**src/rtl/cpu_isa_pkg.sv**
```systemverilog
// Shared ISA definitions: opcode constants, fetch FSM state encoding and
// the instruction-length decode used by the fetch unit.
package cpu_isa_pkg;

    localparam logic [3:0] OP_NOP = 4'b0000;
    localparam logic [3:0] OP_ADD = 4'b0001;
    localparam logic [3:0] OP_SUB = 4'b0010;
    localparam logic [3:0] OP_ST  = 4'b0100;
    localparam logic [3:0] OP_LDI = 4'b1001;
    localparam logic [3:0] OP_JMP = 4'b1100;
    localparam logic [3:0] OP_JZ  = 4'b1101;
    localparam logic [3:0] OP_HLT = 4'b1110;

    typedef enum logic [1:0] {
        FETCH1 = 2'd0,
        FETCH2 = 2'd1,
        HOLD   = 2'd2,
        HALT   = 2'd3
    } fetch_state_t;

    function automatic logic is_two_byte(input logic [3:0] opcode);
        return (opcode == OP_LDI) || (opcode == OP_JMP) || (opcode == OP_JZ);
    endfunction

endpackage

```
**src/rtl/instruction_fetch.sv**
```systemverilog
// Fetch unit: owns the PC, reads one- or two-byte instructions from the ROM
// and presents them to the control unit with a valid/ready handshake.
module instruction_fetch
    import cpu_isa_pkg::*;
#(
    parameter logic [7:0] RESET_PC = 8'h00
) (
    input  logic       clk,
    input  logic       rst,
    output logic [7:0] imem_addr,
    input  logic [7:0] imem_data,
    output logic [7:0] instr_byte,
    output logic [7:0] instr_imm,
    output logic [7:0] instr_pc,
    output logic       instr_valid,
    input  logic       instr_ready,
    input  logic       redirect_en,
    input  logic [7:0] redirect_pc,
    output logic       halted
);

    fetch_state_t state, state_next;
    logic [7:0]   pc, pc_next;
    logic         cap_byte, cap_imm;

    always_ff @(posedge clk or posedge rst) begin
        if (rst) begin
            state      <= FETCH1;
            pc         <= RESET_PC;
            instr_byte <= '0;
            instr_imm  <= '0;
            instr_pc   <= '0;
        end else begin
            state <= state_next;
            pc    <= pc_next;
            if (cap_byte) begin
                instr_byte <= imem_data;
                instr_pc   <= pc;
                instr_imm  <= '0;
            end
            if (cap_imm) begin
                instr_imm <= imem_data;
            end
        end
    end

    // Redirect takes priority over every state except HALT, including a
    // pending instr_ready in HOLD; no output register is touched when it wins.
    always_comb begin
        state_next = state;
        pc_next    = pc;
        cap_byte   = 1'b0;
        cap_imm    = 1'b0;
        if (redirect_en && state != HALT) begin
            state_next = FETCH1;
            pc_next    = redirect_pc;
        end else begin
            case (state)
                FETCH1: begin
                    cap_byte   = 1'b1;
                    pc_next    = pc + 8'd1;
                    state_next = is_two_byte(imem_data[7:4]) ? FETCH2 : HOLD;
                end
                FETCH2: begin
                    cap_imm    = 1'b1;
                    pc_next    = pc + 8'd1;
                    state_next = HOLD;
                end
                HOLD: begin
                    if (instr_ready) begin
                        state_next = (instr_byte[7:4] == OP_HLT) ? HALT : FETCH1;
                    end
                end
                HALT: begin
                    state_next = HALT;
                end
                default: begin
                    state_next = FETCH1;
                end
            endcase
        end
    end

    assign imem_addr   = pc;
    assign instr_valid = (state == HOLD);
    assign halted      = (state == HALT);

endmodule

```
**config.mk**
```make
export PLATFORM = asap7
export DESIGN_NAME = instruction_fetch
export DESIGN_NICKNAME = d
export VERILOG_FILES = /design/src/rtl/cpu_isa_pkg.sv /design/src/rtl/instruction_fetch.sv
export SDC_FILE = /design/constraint.sdc
export NUM_CORES = 1
export LEC_CHECK = 0
export BUFFER_PORTS_ARGS = -buffer_cell BUFx4_ASAP7_75t_R
export CAP_MARGIN = 20
export CORE_UTILIZATION = 47
export CORNER = WC
export DETAILED_ROUTE_END_ITERATION = 7
export PLACE_DENSITY = 0.82
export SYNTH_ARGS = -nofsm -noshare
export SYNTH_HDL_FRONTEND = slang
export SYNTH_SLANG_ARGS = --single-unit
```
**constraint.sdc**
```tcl
# times in ps, capacitances in fF
create_clock -name clk -period 395 [get_ports clk]
set_input_delay 0 -clock clk [delete_from_list [all_inputs] [get_ports clk]]
set_output_delay 0 -clock clk [all_outputs]
set_load 3 [all_outputs]
```
==> metrics.txt, run 1 <==
DR pass1 iterations 3; Seq/Total Area, Yosys about half; CTS buffer count 5; sequential share of power between 30% and 40%; vias post-DR 2,070; gr ovfl total 0; RSZ-0062 raised after global routing false; Die H 9.28 um; vias in the first global route 1,922; largest family of logic cells by synthesized area compound AO/OA/AOI/OAI gates; clock network fraction of total power around 14%; Peak VDD IR 2160 uV; CTS root buf BUFx2; routed vias/inst 5.78; routed wl M3 254 um; # DRC 0; FP Rows 26; CTS tree built; P_leak 364 nW; Adder-Cell Fraction of Synth Area 0%; Routed WL per cell between 1 and 1.5 um; number of fill cells 262; final worst-path cycle share 93.6%; global-route wire length before repair 851 um; Final Hold Fails 0; Max-cap violations 0; Ys Warns 1; critical path's most frequent cell OR4x1; Starting Density 49.0%; worst-margin pin slew 231 ps; XOR/XNOR share of the synthesized area 1.35%; post-synthesis register bit count 34; Cell Chain, Critical Path OR4x1, OR4x1, XNOR2x1, AO222x2; Cell variety after synth 23; CTS Sinks 34; Port Buffers 53; skew final 7.30 ps; Clock Path Buffers 2; Gate Count Post-Synth 178; Compound-Gate Fraction of Synth Area 21.0%; die width 9.28 um; final wirelength roughly 530 um; CP peak stage delay about 120 ps; Synth-to-Final Area Change 46.5%; CP max FO 4; power density cells between 7000 and 8000 nW/um^2; Fin Setup TNS 0 ps; n_diodes 0; clock slew at reported path FFs around 50 ps; Post-synth top flop DFFASRHQNx1; Worst path slowest cell DFFASRHQNx1; M2 Routed Length 189 um; GPL Wtd Cong 0.500; status completed; M4 WL post-DR 51 um; minimum clock period 370 ps; CP Class reg2reg; global-route usage over all layers 7.62%; nets roughly 330; Mapped Area 24.9 sq um; Slew Limit Fails 0; share of cells above drive strength 1 43.1%; syn avg cell area between 0.1 and 0.15 sq um; Worst Setup Start Kind register; sw frac a little over a third; DP HPWL ~380 um; Die ar. 86.0 sq um; Critical Path RT 471 ps; WHS 4.87 ps; Switch Pwr between 0.1 and 0.15 mW; highest metal used M5; final setup fails 0; pin count of the biggest net entering global routing 35; Cell Int Power 0.183 mW; CP Capture Type register; share of total power in combinational logic a little under half; H-tree levels 2; 1st-iter DRT viols 34; core box area 50.8 sq um; Fmax achieved 2700 MHz; Antenna Violating Nets Remaining 0; Hold Crit Class in2reg; post-CTS setup buffers 0; worst skew pair latency 76 ps; Slew Limit Headroom between 20% and 30%; I/O Pins 54; CP arrival 446 ps; Async SR Flop Fraction 100%; Simple-Gate Fraction of Synth Area 16.5%
==> per-stage QoR <==
stage	setup WS, ps	power (mW)	instance area [sq um]	util (%)	std cells
2_1_floorplan	25.9	0.197	26.3	-	211
5_1_grt	18.4	0.300	36.5	71.8	358
3_3_place_gp	33.3	0.245	33.4	65.8	317
6_report	25.2	0.290	36.5	71.8	358
4_1_cts	8.39	0.290	36.2	71.2	355
3_5_place_dp	27.2	0.246	33.4	65.8	317
==> timing repair <==
item                                   in CTS  in global routing
setup endpoints to repair                   0                  1
gates resized for setup                     0                  1
endpoints found under the hold margin      58                  3
hold buffers                               30                  3
==> sequential cells by signal, summed over array words and instances, names as in the netlist <==
signal,flops
state,2
instr_pc,8
instr_byte,8
imem_addr,8
instr_imm,8
==> worst max-delay path, delay by kind of cell (launching register included) <==
family          cells  cell delay [ps]
simple gates        2              156
flops               1              116
compound gates      1               62
xor+xnor            1               36
==> final timing paths <==
| check | startpoint | endpoint | slack (ps) | cells past startpoint |
|---|---|---|---|---|
| worst max register to register | imem_addr[2] | imem_addr[7] | 25 | 4 |
| max in group asynchronous | rst | imem_addr[7] | 326 | 3 |
| worst min-delay path | imem_data[1] | instr_imm[1] | 5 | 4 |
| worst max-delay path | imem_addr[2] | imem_addr[7] | 25 | 4 |
| min in group asynchronous | rst | instr_imm[3] | 10 | 3 |
| worst min register to register | instr_imm[0] | instr_imm[0] | 102 | 2 |
==> cell usage in the layout (no fill, tap or decap) <==
cell | Yosys | final
TIEHIx1 | 1 | 34
INVx3 | 0 | 1
BUFx5 | 0 | 1
BUFx6f | 0 | 1
OR4x1 | 4 | 4
XNOR2x1 | 1 | 1
XNOR2x2 | 1 | 1
OAI22x1 | 2 | 2
DFFASRHQNx1 | 34 | 34
AND2x2 | 4 | 4
BUFx4 | 0 | 53
AO21x1 | 18 | 18
AND5x1 | 1 | 1
NAND2x1 | 18 | 18
INVx2 | 2 | 3
AND3x1 | 11 | 11
NOR2x2 | 0 | 1
BUFx2 | 4 | 46
INVx1 | 37 | 36
OA21x2 | 16 | 16
NOR2x1 | 5 | 4
AO222x2 | 2 | 2
AOI221x1 | 1 | 1
OR3x1 | 3 | 3
OA211x2 | 3 | 3
AOI21x1 | 1 | 1
AO32x1 | 6 | 6
==> area by class of cell <==
class                      instances  area, sq um  share of cell area [%]
clock buffer                       7        0.510                    1.40
clock inverter                     1       0.0729                   0.200
inverter                          39         1.75                    4.80
multi-input combinational         97         9.72                    26.7
sequential                        34         12.9                    35.3
tap                               52         1.52                    4.16
tie                               34         1.49                    4.08
timing repair buffer              94         8.51                    23.4
==> routing by layer <==
metal / GRT usage, % / vias up
M1: - / 803
M4: 3.16 / 38
M5: 3.06 / 0
M3: 14.2 / 147
M6: 0 / 0
M2: 17.2 / 1082
M7: 0 / -
==> cells in the mapped netlist (all sizes together), types with 2 or more instances <==
master     count  area, sq um
OA21          16         1.63
DFFASRHQN     34         12.9
OAI22          2        0.292
OA211          3        0.350
AND2           4        0.350
OR3            3        0.262
INV           39         1.74
OR4            4        0.408
AO222          2        0.350
BUF            7        0.554
NOR2           5        0.437
NAND2         18         1.57
AO32           6        0.700
AO21          18         1.57
AND3          11        0.962
XNOR2          2        0.335
==> power groups by stage <==
stage | combinational [mW] | clock [mW] | sequential [mW]
5_1_grt | 0.144 | 0.0436 | 0.112
3_5_place_dp | 0.133 | 0 | 0.113
6_report | 0.138 | 0.0408 | 0.111
2_1_floorplan | 0.0860 | 0 | 0.111
4_1_cts | 0.138 | 0.0415 | 0.111
3_3_place_gp | 0.133 | 0 | 0.113
==> kinds of logic (layout without fill, tap and decap cells) <==
family	after synthesis	count (layout)
buffers and inverters	46	141
DFF	34	34
AOI/OAI and AO/OA	49	49
xor gates and xnor gates	2	2
other	1	34
and+or+nand+nor	46	46
(Power assumes the default switching activity.)
==> run 2, diff against run 1 <==
- CELL_PAD_IN_SITES_DETAIL_PLACEMENT: default -> 1
- CELL_PAD_IN_SITES_GLOBAL_PLACEMENT: default -> 2
- CORE_UTILIZATION: 47 -> 34
- PLACE_DENSITY: 0.82 -> 0.89
==> run 2 against run 1 <==
- critical path depth unchanged
- count of clock-buffer cells in the layout up 1
- non-clock buffer count is 2 lower
- largest power group unchanged
- sequential power barely moved
- design area is 0.88% higher
==> metrics.txt, run 2 (synthesis gave the netlist of run 1 again) <==
Port Buffers 53; gr ovfl total 0; RSZ-0062 raised after global routing false; vias in the first global route 2,075; Slew Limit Fails 0; Buffers & Inverters on Critical Path 0; status completed; Hold Crit Class in2reg; vias post-DR 2,056; DR pass1 iterations 4; Cell Chain, Critical Path OR4x1, OR4x1, XNOR2x1, AO222x2; CP endpoint imem_addr[7]; DP HPWL between 400 and 500 um; Max-cap violations 0; Final Hold Fails 0; CTS tree built; Slew Limit Headroom 25.5%; CTS buffer count 5; R2R depth 4; final setup fails 0; I/O Pins 54; CP max FO 4; Stages on worst setup path 4; Hold Path Origin instr_ready; number of fill cells a little over 500; worst-margin pin slew 238 ps; dpl ws 26.8 ps; RR Startpoint imem_addr[2]; most frequent cells in the layout 53 x BUFx4, 43 x BUFx2, 36 x INVx1; most common cell after layout, fill and taps aside BUFx4; Die H 10.6 um; pin count of the biggest net entering global routing 35; global-route wire length before repair 974 um; Antenna Violating Nets Remaining 0; Fin Setup TNS 0 ps; Worst path slowest cell DFFASRHQNx1; Synth-to-Final Area Change 47.8%; core box area 71.0 sq um; reg2reg end imem_addr[7]; 1st-iter DRT viols 32; Critical Path RT 473 ps; CTS root buf BUFx2; Worst Setup Start Kind register; CP Capture Type register; CTS Sinks 34; global-route usage over all layers just under 7%; GPL Wtd Cong between 0.4 and 0.5; final wirelength 597 um; critical path's most frequent cell OR4x1; flop2flop setup slack roughly 24 ps; share of cells above drive strength 1 42.8%; CP arrival 449 ps; setup ws final 24.1 ps; n_diodes 0; Clock Path Buffers 2; power density cells a little over 8000 nW/um^2; FP Rows 31; CP peak stage delay 116 ps; die width 10.6 um; Crit path max-delay family simple AND/OR/NAND/NOR gates; final worst-path cycle share between 90 and 100%; worst setup path start imem_addr[2]; P_leak 366 nW; Fmax achieved 2700 MHz; minimum clock period 371 ps; routed vias/inst 5.62; H-tree levels 2; Die ar. between 100 and 150 sq um; nets approximately 320; skew final 7.24 ps; clock slew at reported path FFs 49 ps; # DRC 0; worst skew pair latency between 70 and 80 ps; Peak VDD IR 2030 uV; Routed WL per cell about 1.6 um; CP Class reg2reg; Starting Density approximately a third
## run 2: cell types whose count changed in the layout (fill, tap and decap cells not counted)
cell | previous run | this run
BUFx6f | 1 | 0
INVx3 | 1 | 0
BUFx3 | 0 | 1
BUFx8 | 0 | 1
BUFx10 | 0 | 1
BUFx2 | 46 | 43
## run 2: layer usage
metal	track usage, %	share of wire (%)	wire length, um	vias to the layer above
M1	-	-	-	799
M2	14.2	37	220	1115
M3	14.3	50	301	101
M4	1.90	6.7	40	41
M5	2.96	5.7	34	0
M6	0	0	0	0
M7	0	0	0	-
## run 2: worst min-delay path by stage
stage	to	slack (ps)	depth (start not counted)
2_1_floorplan	imem_addr[6]	13	2
3_3_place_gp	instr_byte[2]	53	2
3_5_place_dp	instr_byte[3]	53	2
4_1_cts	imem_addr[3]	0.02	3
5_1_grt	instr_imm[0]	1	4
6_report	state[1]	4	4
## run 2: per-stage QoR
| step | utilization (%) | std cells | area [sq um] | hold WS [ps] | power, mW |
|---|---|---|---|---|---|
| 2_1_floorplan | - | 211 | 26.3 | 12.6 | 0.197 |
| 3_3_place_gp | 47.4 | 327 | 33.7 | 53.3 | 0.246 |
| 3_5_place_dp | 47.4 | 327 | 33.7 | 53.4 | 0.247 |
| 4_1_cts | 51.6 | 364 | 36.6 | 0.0210 | 0.304 |
| 5_1_grt | 51.8 | 366 | 36.8 | 1.21 | 0.313 |
| 6_report | 51.8 | 366 | 36.8 | 4.49 | 0.302 |
## run 2: worst reg2reg max path, stage delays in order (launching register included)
cell and delay (ps):
DFFASRHQNx1 116, OR4x1 82, OR4x1 76, XNOR2x1 37
AO222x2 62
## run 2: cell type report
type | instances | area, sq um | area share, %
well taps | 62 | 1.81 | 4.91
tie cells | 34 | 1.49 | 4.04
flip-flops and latches | 34 | 12.9 | 35.0
repair buffers | 92 | 8.31 | 22.6
inverters | 39 | 1.75 | 4.76
multi-input cells | 97 | 9.72 | 26.4
clock buffers | 8 | 0.816 | 2.22
## run 2: report_power, final
part	switching, mW	total (mW)	internal (mW)
combinational	0.0660	0.138	0.0719
sequential	0.0139	0.110	0.0961
clock	0.0265	0.0534	0.0269
## run 2: timing repair
action	CTS	global route
resized for setup	0	1
setup endpoints to repair	0	1
hold buffers	29	2
setup buffers	0	0
endpoints found under the hold margin	58	2
==> run 3, diff against run 2 <==
- ABC_AREA: default -> 1
- PLACE_DENSITY: 0.89 -> 0.88
- SETUP_SLACK_MARGIN: default -> 2.0
- SLEW_MARGIN: default -> 30
==> run 3 against run 2 <==
- fmax up 3.4%
- final cell count up 6.6%
- critical endpoint is now instr_pc[4]
- largest power group unchanged
- clock skew up 1.6 ps
- sequential share of layout area down 2.1 points
- power up 51%
- worst hold slack better by 2.8 ps
- count of clock-buffer cells in the layout down 1
- non-clock buffer count up 12
- combinational power up 86%
==> metrics.txt, run 3 <==
status completed; nets 346; Worst path slowest cell DFFASRHQNx1; Cell variety after synth 25; RR Startpoint state[1]; CP Capture Type register; Seq/Total Area, Yosys between 40 and 50%; Slew Limit Headroom just over 60%; most frequent cells in the layout 53 x BUFx2, 53 x BUFx4, 41 x INVx1; CP Class reg2reg; CTS buffer count 5; Port Buffers 53; CTS root buf BUFx2; setup ws final 36.4 ps; Slew Limit Fails 0; I/O Pins 54; CP max FO 22; Gate Count Post-Synth 188; critical path's most frequent cell NAND2x2; RSZ-0062 raised after global routing false; CP peak stage delay between 100 and 150 ps; dpl ws 39.4 ps; final setup fails 0; 1st-iter DRT viols 26; Fmax achieved 2790 MHz; final worst-path cycle share about nine tenths; Fin Setup TNS 0 ps; Peak VDD IR approximately 2400 uV; reg2reg end instr_pc[4]; global-route usage over all layers between 6 and 7%; Ys Warns 1; core box area 75.6 sq um; DR pass1 iterations 3; Post-synth top flop DFFASRHQNx1; GPL Wtd Cong 0.531; post-synthesis register bit count 34; Antenna Violating Nets Remaining 0; CTS Sinks 34; Critical Path RT 445 ps; DP HPWL 466 um; CTS tree built; minimum clock period roughly 360 ps; Hold Crit Class in2reg; FP Rows 32; vias post-DR 2,064; Clock Path Buffers 2; top cells by count, synth 42 x INVx1, 34 x DFFASRHQNx1, 23 x NOR2x1; Routed WL per cell 1.56 um; Max-cap violations 0; global-route wire length before repair 998 um; Starting Density 34.9%; Hold Buf Count CTS 38; worst-margin pin slew 121 ps; skew final approximately 8.8 ps; hold depth 5; syn avg cell area 0.140 sq um; Die H between 10 and 15 um; clock slew at reported path FFs roughly 47 ps; CP arrival approximately 400 ps; Hold EP imem_addr[1]; share of cells above drive strength 1 between 30% and 40%; n_diodes 0; vias in the first global route 2,127; # DRC 0; number of fill cells 540; post-cts sizing count 0; Final Util 51.7%; power density cells 11,600 nW/um^2; worst skew pair latency slightly below 80 ps; Synth-to-Final Area Change 48.3%; top-count cell post-synth INVx1; die width 10.8 um; H-tree levels 2; Mapped Area 26.4 sq um; gr ovfl total 0; area leader, netlist DFFASRHQNx1; Area contributors post-synth DFFASRHQNx1 49%, NOR2x1 7.6%, INVx1 7.0%; R2R depth 5; Async SR Flop Fraction 100%; pin count of the biggest net entering global routing 23; routed vias/inst 5.29; flop2flop setup slack 36 ps; Cell Chain, Critical Path NAND2x2, INVx5, NAND2x2, BUFx6f, AO21x1; final wirelength about 600 um; Final Hold Fails 0; post-CTS setup buffers 0; Die ar. 117 sq um; Hold Path Origin redirect_pc[1]; P_leak ~400 nW; top cell type's share of synthesized area 48.9%; Worst Setup Start Kind register
run 3: changes by cell type after synthesis, moves of 8 or more:
cell | previous run | this run
AO22x1 | 0 | 8
OAI21x1 | 0 | 13
NOR2x1 | 5 | 23
OA21x2 | 16 | 2
run 3: power breakdown:
part           leakage (nW)  total, mW  switching (mW)  internal (mW)
Combinational           305      0.256           0.138          0.117
Sequential             75.6      0.147          0.0224          0.125
Clock                  13.2     0.0523          0.0256         0.0267
Total                   394      0.455           0.187          0.268
run 3: cells by family after synthesis:
| family | share of synthesized area (%) |
|---|---|
| simple gates | 17.4 |
| buf+inv | 10.5 |
| compound gates | 22.5 |
| other cells | 0.166 |
| xor+xnor | 0.608 |
| flops | 48.9 |
run 3: area by class of cell:
| type | count | area, sq um | share of cell area (%) |
|---|---|---|---|
| Clock buffer | 7 | 0.773 | 1.98 |
| Inverter | 44 | 2.01 | 5.15 |
| Multi-Input combinational cell | 103 | 10.7 | 27.3 |
| Sequential cell | 34 | 12.9 | 33.0 |
| Tap cell | 64 | 1.87 | 4.77 |
| Tie cell | 34 | 1.49 | 3.80 |
| Timing Repair Buffer | 104 | 9.40 | 24.0 |
run 3: per-stage QoR:
| stage | instance area (sq um) | hold WS, ps | power (mW) | cells |
|---|---|---|---|---|
| after detailed placement | 35.2 | 33.2 | 0.402 | 340 |
| after floorplan | 27.8 | 4.86 | 0.320 | 221 |
| final | 39.1 | 7.29 | 0.455 | 390 |
| after global placement | 34.8 | 45.6 | 0.399 | 338 |
| after global routing | 39.1 | 0.560 | 0.475 | 390 |
| after CTS | 38.7 | 0.639 | 0.459 | 385 |
run 3: metal layers:
metal  up-vias  GRT usage (%)  wire, um
M7           -              0         0
M6           0              0         0
M5           0           3.11        36
M4          36           2.28        37
M3          85           13.6       296
M2        1117           15.0       239
M1         826              -         -
run 3: how the worst max path moves through the flow:
stage | startpoint | depth (start not counted) | end
CTS | state[1] | 5 | instr_byte[4]
global placement | state[1] | 5 | instr_byte[4]
global route | state[1] | 5 | instr_byte[4]
floorplan | state[1] | 6 | instr_byte[6]
detailed placement | state[1] | 5 | instr_byte[4]
finish | state[1] | 5 | instr_pc[4]
run 3: worst max-delay path, delay by kind of cell (launching register included):
family	cells	cell delay, ps
AOI/OAI and AO/OA	1	37
buffers and inverters	2	84
DFF	1	130
and+or+nand+nor	2	80
